--- src/rtl/jpeg_mcu_scheduler.sv ---
// Walks the MCU grid of a baseline JPEG scan, labelling each accepted block with
// component, quant table and MCU position, and pausing for RSTn markers at restart boundaries.
module jpeg_mcu_scheduler #(
  parameter int DIM_W = 16
) (
  input  logic             clk,
  input  logic             rst,
  input  logic             start_scan,
  input  logic [DIM_W-1:0] img_width,
  input  logic [DIM_W-1:0] img_height,
  input  logic [2:0]       comp0_h_samp,
  input  logic [2:0]       comp0_v_samp,
  input  logic [5:0]       quant_id_flat,
  input  logic [15:0]      restart_interval,
  input  logic             blk_valid,
  output logic             blk_ready,
  input  logic             ds_ready,
  output logic [1:0]       comp_idx,
  output logic [1:0]       q_sel,
  output logic [2:0]       blk_in_mcu,
  output logic [DIM_W-1:0] mcu_x,
  output logic [DIM_W-1:0] mcu_y,
  output logic             dc_pred_clr,
  output logic             rst_marker_expect,
  input  logic             rst_marker_seen,
  output logic             scan_done,
  output logic             busy
);
  typedef enum logic [1:0] {IDLE, RUN, RSTW, DONE} state_t;
  localparam logic [DIM_W-1:0] ONE = DIM_W'(1);

  state_t           state, state_n;
  logic             mode420, mode420_n;
  logic [DIM_W-1:0] mcus_x, mcus_y, mcus_x_n, mcus_y_n;
  logic [5:0]       quant_q;
  logic [15:0]      ri_q, rst_cnt, rst_cnt_inc;
  logic [DIM_W:0]   w_sum, h_sum, w_sh, h_sh;
  logic [2:0]       blk_last;
  logic             accept, mcu_done, x_wrap, last_mcu, ri_hit, marker_ok;

  // MCU grid size from the live inputs, one extra bit so rounding up cannot overflow
  always_comb begin
    mode420_n = (comp0_h_samp == 3'd2) && (comp0_v_samp == 3'd2);
    w_sum     = {1'b0, img_width}  + (mode420_n ? (DIM_W+1)'(15) : (DIM_W+1)'(7));
    h_sum     = {1'b0, img_height} + (mode420_n ? (DIM_W+1)'(15) : (DIM_W+1)'(7));
    w_sh      = mode420_n ? (w_sum >> 4) : (w_sum >> 3);
    h_sh      = mode420_n ? (h_sum >> 4) : (h_sum >> 3);
    mcus_x_n  = w_sh[DIM_W-1:0];
    mcus_y_n  = h_sh[DIM_W-1:0];
  end

  assign blk_last    = mode420 ? 3'd5 : 3'd2;
  assign accept      = blk_valid && blk_ready;
  assign mcu_done    = accept && (blk_in_mcu == blk_last);
  assign x_wrap      = (mcu_x == mcus_x - ONE);
  assign last_mcu    = x_wrap && (mcu_y == mcus_y - ONE);
  assign rst_cnt_inc = rst_cnt + 16'd1;
  assign ri_hit      = (ri_q != 16'd0) && (rst_cnt_inc == ri_q);
  assign marker_ok   = (state == RSTW) && rst_marker_seen;

  always_ff @(posedge clk or posedge rst) begin
    if (rst) state <= IDLE;
    else     state <= state_n;
  end

  always_comb begin
    state_n = state;
    if (start_scan)
      state_n = ((mcus_x_n == '0) || (mcus_y_n == '0)) ? DONE : RUN;
    else begin
      case (state)
        RUN:     if (mcu_done) state_n = last_mcu ? DONE : (ri_hit ? RSTW : RUN);
        RSTW:    if (rst_marker_seen) state_n = RUN;
        default: state_n = state;
      endcase
    end
  end

  always_comb begin
    blk_ready         = (state == RUN) && ds_ready && !start_scan;
    busy              = (state == RUN) || (state == RSTW);
    scan_done         = (state == DONE);
    rst_marker_expect = (state == RSTW);
  end

  always_ff @(posedge clk or posedge rst) begin
    if (rst) begin
      mode420     <= 1'b0;
      mcus_x      <= '0;
      mcus_y      <= '0;
      quant_q     <= '0;
      ri_q        <= '0;
      rst_cnt     <= '0;
      blk_in_mcu  <= '0;
      mcu_x       <= '0;
      mcu_y       <= '0;
      dc_pred_clr <= 1'b0;
    end else begin
      dc_pred_clr <= start_scan || marker_ok;
      if (start_scan) begin
        mode420    <= mode420_n;
        mcus_x     <= mcus_x_n;
        mcus_y     <= mcus_y_n;
        quant_q    <= quant_id_flat;
        ri_q       <= restart_interval;
        rst_cnt    <= '0;
        blk_in_mcu <= '0;
        mcu_x      <= '0;
        mcu_y      <= '0;
      end else begin
        if (accept) blk_in_mcu <= (blk_in_mcu == blk_last) ? 3'd0 : blk_in_mcu + 3'd1;
        if (mcu_done) begin
          rst_cnt <= rst_cnt_inc;
          if (x_wrap) begin
            mcu_x <= '0;
            mcu_y <= mcu_y + ONE;
          end else begin
            mcu_x <= mcu_x + ONE;
          end
        end
        if (marker_ok) rst_cnt <= '0;
      end
    end
  end

  // 4:2:0 MCU is Y0..Y3, Cb, Cr; otherwise one block per component
  always_comb begin
    if (mode420) comp_idx = (blk_in_mcu < 3'd4) ? 2'd0 : ((blk_in_mcu == 3'd4) ? 2'd1 : 2'd2);
    else         comp_idx = blk_in_mcu[1:0];
    case (comp_idx)
      2'd0:    q_sel = quant_q[1:0];
      2'd1:    q_sel = quant_q[3:2];
      default: q_sel = quant_q[5:4];
    endcase
  end
endmodule

--- config.mk ---
export PLATFORM = asap7
export DESIGN_NAME = jpeg_mcu_scheduler
export DESIGN_NICKNAME = d
export VERILOG_FILES = /design/src/rtl/jpeg_mcu_scheduler.sv
export SDC_FILE = /design/constraint.sdc
export NUM_CORES = 1
export LEC_CHECK = 0
export BUFFER_PORTS_ARGS = -buffer_cell BUFx2_ASAP7_75t_R
export CORE_MARGIN = 1
export CORE_UTILIZATION = 54
export CORNER = BC
export DETAILED_ROUTE_END_ITERATION = 8
export MAX_ROUTING_LAYER = M5
export PLACE_DENSITY = 0.79
export SLEW_MARGIN = 20
export SYNTH_ARGS = -nofsm -noshare
export SYNTH_HDL_FRONTEND = slang
export SYNTH_SLANG_ARGS = --single-unit
--- constraint.sdc ---
# times in ps, capacitances in fF
create_clock -name clk -period 309 [get_ports clk]
set_clock_uncertainty 10 [all_clocks]
set_input_delay 0 -clock clk [delete_from_list [all_inputs] [get_ports clk]]
set_output_delay 0 -clock clk [all_outputs]
set_load 2 [all_outputs]
==> results.json, run 1 <==
{
  "number_of_instances_in_the_synthesized_netlist": 917,
  "drt-m2-wl_um": 937,
  "leakage_uw": 0.0894,
  "top_layer_used": "M5",
  "place_congestion": 0.632,
  "floorplan.die.width_um": 16.9,
  "critPathMaxFanout": 7,
  "gr-total-overflow": 0,
  "wire_length_of_the_first_global_routing_pass_mm": 4.21,
  "grt_setup_unrepaired": "true",
  "clockBufferDepth": 2,
  "end_kind": "register",
  "cts_buffers": 9,
  "core-area_um2": 216,
  "leading_cell_types_in_the_layout_fill_and_taps_excluded": "330 x BUFx2_ASAP7_75t_R, 105 x DFFASRHQNx1_ASAP7_75t_R, 105 x TIEHIx1_ASAP7_75t_R",
  "postSynthAreaPerCell_um2": 0.130,
  "post_layout_power_uw": 1260,
  "grtUsageTotal": 0.143,
  "ctsHtreeMaxLevel": 3,
  "std_cell_rows": 54,
  "flow.area_growth_from_synthesis_pct": 30.6,
  "detail_route.drc_violations": 0,
  "worst_slew_margin_rel": 0.328,
  "post-place-cells": 1242,
  "period_minus_slack_ps": 308,
  "tightestPinTransition_ps": 215,
  "post-synth-top-area-cell": "DFFASRHQNx1_ASAP7_75t_R",
  "cts.sink_count": 105,
  "max_slew_violation_total_from_the_final_report": 0,
  "dpl_cell_area_um2": 136,
  "dr_wl_m3_mm": 1.37,
  "drt_iter0_markers": 188,
  "first_global_vias": 9346,
  "synth_seq_area_share": 0.334,
  "clock_latency_ps": 52,
  "fmaxAchievable_ghz": 3.25,
  "p_per_area_nw_per_um2": 8100,
  "clk_pin_slew_ps": 24,
  "tritoncts": "done",
  "dr_total_vias": 9989,
  "final_net_count": 1446,
  "fin_ws_ps": 1.12,
  "finalHoldViolations": 0,
  "dieArea_um2": 284,
  "grt_max_degree": 64,
  "yosys_warnings": 1,
  "initial_utilization": 0.553,
  "synth_top_cell_area_share": 0.334,
  "final_cell_area_um2": 156,
  "final_common_cell": "BUFx2_ASAP7_75t_R",
  "crit_arrival_ps": 336,
  "numPortBuffers": 109,
  "outcome": "complete, no violations",
  "antennaDiodeCount": 0,
  "max_cap_violations": 0,
  "synthArstFlopShare": 1.00,
  "max-vdd-ir-drop_mv": 2.81,
  "clock-root-buffer": "BUFx4_ASAP7_75t_R",
  "synth.ff_latch_count": 105,
  "cp_data_required_time_ps": 337,
  "synth.top_cells.by_area": "DFFASRHQNx1_ASAP7_75t_R 33%, XNOR2x2_ASAP7_75t_R 7.9%, AO21x1_ASAP7_75t_R 5.2%, NAND2x1_ASAP7_75t_R 5.1%, OA21x2_ASAP7_75t_R 4.3%",
  "drt_pre_antenna_iters": 4,
  "dp_hpwl_mm": 1.84,
  "die_height_um": 16.9,
  "worstHoldPathType": "primary input to register",
  "route.antenna.remaining_nets": 0,
  "route.detailed.vias_per_inst": 6.69,
  "layoutNonFillerInstCount": 1493,
  "m4WireLength_um": 200,
  "wl_per_cell_um": 1.72,
  "layout-drive-gt1-share": 0.472,
  "timing.setup.critical_path_class": "register to register",
  "synth-main-ff-cell": "DFFASRHQNx1_ASAP7_75t_R",
  "startpoint_type": "register",
  "setup-violations-final": 0,
  "post_synth_cell_types": 37,
  "boundary_pin_count": 110,
  "place_ws_ps": -0.793,
  "wirelength_mm": 2.57,
  "finalCritPeriodShare": 0.996,
  "synth_area_um2": 119
}
==> per-layer routing <==
metal  vias to the layer above  GRT usage
M3                         475      0.239
M2                        5438      0.247
M6                           0          -
M7                           -          -
M1                        4012          -
M5                           0     0.0240
M4                          64     0.0193
==> area by class of cell <==
class / instances / area, um^2
Multi-Input combinational cell: 660 / 71.6
Inverter: 97 / 4.30
Fill cell: 1120 / 59.9
Clock buffer: 9 / 0.919
Clock inverter: 7 / 0.846
Tap cell: 108 / 3.15
Tie cell: 105 / 4.59
Timing Repair Buffer: 402 / 30.6
Sequential cell: 105 / 39.8
==> sequential cells by signal, summed over array words and instances (netlist names) <==
signal,flops
mcus_y,14
mcus_x,14
quant_q,6
blk_in_mcu,3
mode420,1
rst_cnt,16
ri_q,16
state,2
dc_pred_clr,1
mcu_y,16
mcu_x,16
==> where the power goes <==
| group | switching [uW] | internal [uW] |
|---|---|---|
| Sequential | 50.2 | 415 |
| Clock | 190 | 86.9 |
| Combinational | 227 | 293 |
| Total | 468 | 795 |
==> final timing paths <==
check                                        start                         to  slack [ps]  cells past startpoint
min reg2reg                rst_cnt[15]$_DFFE_PP0P_    rst_cnt[15]$_DFFE_PP0P_          41                      2
max reg2reg                 rst_cnt[0]$_DFFE_PP0P_       state[1]$_DFFE_PP0P_           1                      9
max in group asynchronous                      rst       mcu_x[7]$_DFFE_PP0P_         224                      7
min in group asynchronous                      rst       ri_q[11]$_DFFE_PP0P_           3                      7
min                                     start_scan  blk_in_mcu[2]$_DFFE_PP0P_           1                      4
max                         rst_cnt[0]$_DFFE_PP0P_       state[1]$_DFFE_PP0P_           1                      9
==> repair_timing <==
| action | 4_1_cts | 5_1_grt |
|---|---|---|
| endpoints found under the hold margin | 113 | 0 |
| setup endpoints to repair | 4 | 15 |
| setup buffers | 7 | 7 |
| pin swaps | 1 | 9 |
| hold buffers | 220 | 0 |
| gates resized for setup | 3 | 5 |
| cloned | 1 | 0 |
==> critical path: stages (launching register included) <==
cell                     delay, ps
DFFASRHQNx1_ASAP7_75t_R         61
BUFx3_ASAP7_75t_R               22
OR3x2_ASAP7_75t_R               27
XNOR2x2_ASAP7_75t_R             21
OA211x2_ASAP7_75t_R             19
OA211x2_ASAP7_75t_R             19
AND5x1_ASAP7_75t_R              29
AND5x1_ASAP7_75t_R              28
AND5x1_ASAP7_75t_R              34
OA31x2_ASAP7_75t_R              22
==> cells in the mapped netlist, types with 25 or more instances <==
library cell             count
DFFASRHQNx1_ASAP7_75t_R    105
INVx1_ASAP7_75t_R           97
AO21x1_ASAP7_75t_R          71
NAND2x1_ASAP7_75t_R         69
XNOR2x2_ASAP7_75t_R         59
AND3x1_ASAP7_75t_R          56
BUFx2_ASAP7_75t_R           51
OA21x2_ASAP7_75t_R          50
OR3x1_ASAP7_75t_R           45
AND2x2_ASAP7_75t_R          42
AND4x1_ASAP7_75t_R          36
NOR2x1_ASAP7_75t_R          32
OAI21x1_ASAP7_75t_R         32
OR2x2_ASAP7_75t_R           25
==> cells by family after synthesis <==
kind of cell	synth area share
adders and majority gates	0.00220
buffers and inverters	0.0704
and+or+nand+nor	0.280
xor gates and xnor gates	0.101
other	0.000367
AOI/OAI and AO/OA	0.213
DFF	0.334
==> stage by stage <==
| stage | hold slack (ps) | util | TNS, ps |
|---|---|---|---|
| 6_report | 1.46 | 0.722 | 0 |
| 5_1_grt | 0.807 | 0.722 | -19.7 |
| 4_1_cts | 0.287 | 0.718 | 0 |
| 3_5_place_dp | 6.15 | 0.632 | -0.793 |
| 3_3_place_gp | 6.04 | 0.632 | 0 |
| 2_1_floorplan | -5.57 | - | -5.98 |
(Power assumes the default switching activity.)
==> run 2: changes to the inputs <==
--- a/config.mk
+++ b/config.mk
@@ -7,11 +7,11 @@
 export LEC_CHECK = 0
 export BUFFER_PORTS_ARGS = -buffer_cell BUFx2_ASAP7_75t_R
 export CORE_MARGIN = 1
-export CORE_UTILIZATION = 54
+export CORE_UTILIZATION = 60
 export CORNER = BC
 export DETAILED_ROUTE_END_ITERATION = 8
 export MAX_ROUTING_LAYER = M5
-export PLACE_DENSITY = 0.79
+export PLACE_DENSITY = 0.83
 export SLEW_MARGIN = 20
 export SYNTH_ARGS = -nofsm -noshare
 export SYNTH_HDL_FRONTEND = slang
==> constraint.sdc (replaced) <==
# times in ps, capacitances in fF
create_clock -name clk -period 380 [get_ports clk]
set_clock_uncertainty 10 [all_clocks]
set_input_delay 0 -clock clk [delete_from_list [all_inputs] [get_ports clk]]
set_output_delay 0 -clock clk [all_outputs]
set_load 2 [all_outputs]
==> results.json, run 2 (synthesis gave the netlist of run 1 again) <==
{
  "drt-m2-wl_um": 918,
  "cp_data_required_time_ps": 409,
  "cts_buffers": 9,
  "flow.area_growth_from_synthesis_pct": 25.6,
  "post_layout_power_uw": 1040,
  "grtUsageTotal": 0.156,
  "first_global_vias": 9203,
  "grt_max_degree": 60,
  "place_congestion": 0.631,
  "clk_pin_slew_ps": 23,
  "m4WireLength_um": 210,
  "die_height_um": 16.1,
  "final_net_count": 1378,
  "layout-drive-gt1-share": 0.439,
  "final_cell_area_um2": 150,
  "crit_arrival_ps": 391,
  "leakage_uw": 0.0825,
  "finalHoldViolations": 0,
  "utilization": 0.775,
  "worst_slew_margin_rel": 0.388,
  "wirelength_mm": 2.55,
  "place_ws_ps": 22.8,
  "clock_latency_ps": 52,
  "gr-usage-m3": 0.260,
  "startpoint_type": "register",
  "wl_per_cell_um": 1.80,
  "grt_setup_unrepaired": "false",
  "dr_wl_m3_mm": 1.35,
  "initial_utilization": 0.617,
  "global_route.usage.m2": 0.272,
  "wire_length_of_the_first_global_routing_pass_mm": 4.22,
  "clock-root-buffer": "BUFx4_ASAP7_75t_R",
  "antennaDiodeCount": 0,
  "outcome": "complete, no violations",
  "detail_route.drc_violations": 0,
  "finalCritPeriodShare": 0.954,
  "floorplan.die.width_um": 16.1,
  "drt_pre_antenna_iters": 4,
  "cts_hold_buf": 214,
  "postCtsResizedCells": 0,
  "post-cts-setup-buffers": 0,
  "fin_ws_ps": 17.5,
  "final_common_cell": "BUFx2_ASAP7_75t_R",
  "clockBufferDepth": 2,
  "dpl_cell_area_um2": 132,
  "max_cap_violations": 0,
  "whs_path_depth": 7,
  "tightestPinTransition_ps": 196,
  "highest_utilization_routing_layer_at_the_global_route_stage": "M2",
  "dieArea_um2": 259,
  "boundary_pin_count": 110,
  "dr_total_vias": 9863,
  "gr-total-overflow": 0,
  "ctsHtreeMaxLevel": 3,
  "tritoncts": "done",
  "period_minus_slack_ps": 362,
  "fmaxAchievable_ghz": 2.76,
  "end_kind": "register",
  "worstHoldPathType": "primary input to register",
  "p_per_area_nw_per_um2": 6960,
  "max-vdd-ir-drop_mv": 2.99,
  "cts.sink_count": 105,
  "totalNegativeSetupSlack_ps": 0,
  "setup-violations-final": 0,
  "route.antenna.remaining_nets": 0,
  "numPortBuffers": 109,
  "critPathMaxFanout": 17,
  "leading_cell_types_in_the_layout_fill_and_taps_excluded": "323 x BUFx2_ASAP7_75t_R, 105 x DFFASRHQNx1_ASAP7_75t_R, 105 x TIEHIx1_ASAP7_75t_R",
  "dp_hpwl_mm": 1.72,
  "use_m4": 0.0196,
  "std_cell_rows": 51,
  "core-area_um2": 193,
  "drt_iter0_markers": 174,
  "timing.setup.critical_path_class": "register to register",
  "max_slew_violation_total_from_the_final_report": 0,
  "worst-r2r-cell-count": 9,
  "route.detailed.vias_per_inst": 6.95
}
## run 2: changes by cell type in the layout (fill, tap and decap cells not counted), moves of 3 or more
| cell | previous run | this run |
|---|---|---|
| BUFx12_ASAP7_75t_R | 0 | 3 |
| BUFx2_ASAP7_75t_R | 330 | 323 |
| AND5x1_ASAP7_75t_R | 13 | 16 |
| BUFx3_ASAP7_75t_R | 68 | 10 |
| AND5x2_ASAP7_75t_R | 4 | 1 |
## run 2: per-stage QoR
| stage | hold WS [ps] | instances |
|---|---|---|
| after floorplan | -5.57 | 1021 |
| after global placement | 6.00 | 1189 |
| after detailed placement | 6.08 | 1189 |
| after CTS | 1.45 | 1419 |
| after global routing | 2.84 | 1419 |
| final | 3.34 | 1419 |
## run 2: report_power, final
| part | switching (uW) | total [uW] | internal [uW] |
|---|---|---|---|
| Clock | 154 | 275 | 121 |
| Combinational | 162 | 374 | 211 |
| Sequential | 56.5 | 394 | 338 |
## run 2: final cells by class
type,instances,area (um^2)
clock buffer,12,1.62
tap,102,2.97
sequential,105,39.8
inverter,97,4.27
multi-input combinational,660,71.0
tie,105,4.59
fill,939,43.6
clock inverter,4,0.889
timing repair buffer,334,24.6
## run 2: final timing paths
path	start	end	slack, ps
worst max-delay path	mcus_x[1]$_DFFE_PP0P_	mcu_y[15]$_DFFE_PP0P_	18
worst min-delay path	blk_valid	blk_in_mcu[2]$_DFFE_PP0P_	3
worst max register to register	mcus_x[1]$_DFFE_PP0P_	mcu_y[15]$_DFFE_PP0P_	18
worst min register to register	mcus_y[11]$_DFFE_PP0P_	mcus_y[11]$_DFFE_PP0P_	38
max in group asynchronous	rst	mcus_y[4]$_DFFE_PP0P_	254
min in group asynchronous	rst	rst_cnt[11]$_DFFE_PP0P_	8
## run 2: per-layer routing
layer	share of wire	vias to the layer above
M7	0	-
M6	0	0
M5	0.029	0
M4	0.082	79
M3	0.53	562
M2	0.36	5346
M1	-	3876
## run 2: worst max-delay path, cell delays in order (launching register included)
cell and delay [ps]:
DFFASRHQNx1_ASAP7_75t_R 58, AND4x1_ASAP7_75t_R 49, AND5x1_ASAP7_75t_R 36, AO211x2_ASAP7_75t_R 20
AND5x2_ASAP7_75t_R 30, AND5x1_ASAP7_75t_R 31, OAI21x1_ASAP7_75t_R 33, OR5x1_ASAP7_75t_R 42
XNOR2x2_ASAP7_75t_R 21, AND2x2_ASAP7_75t_R 14
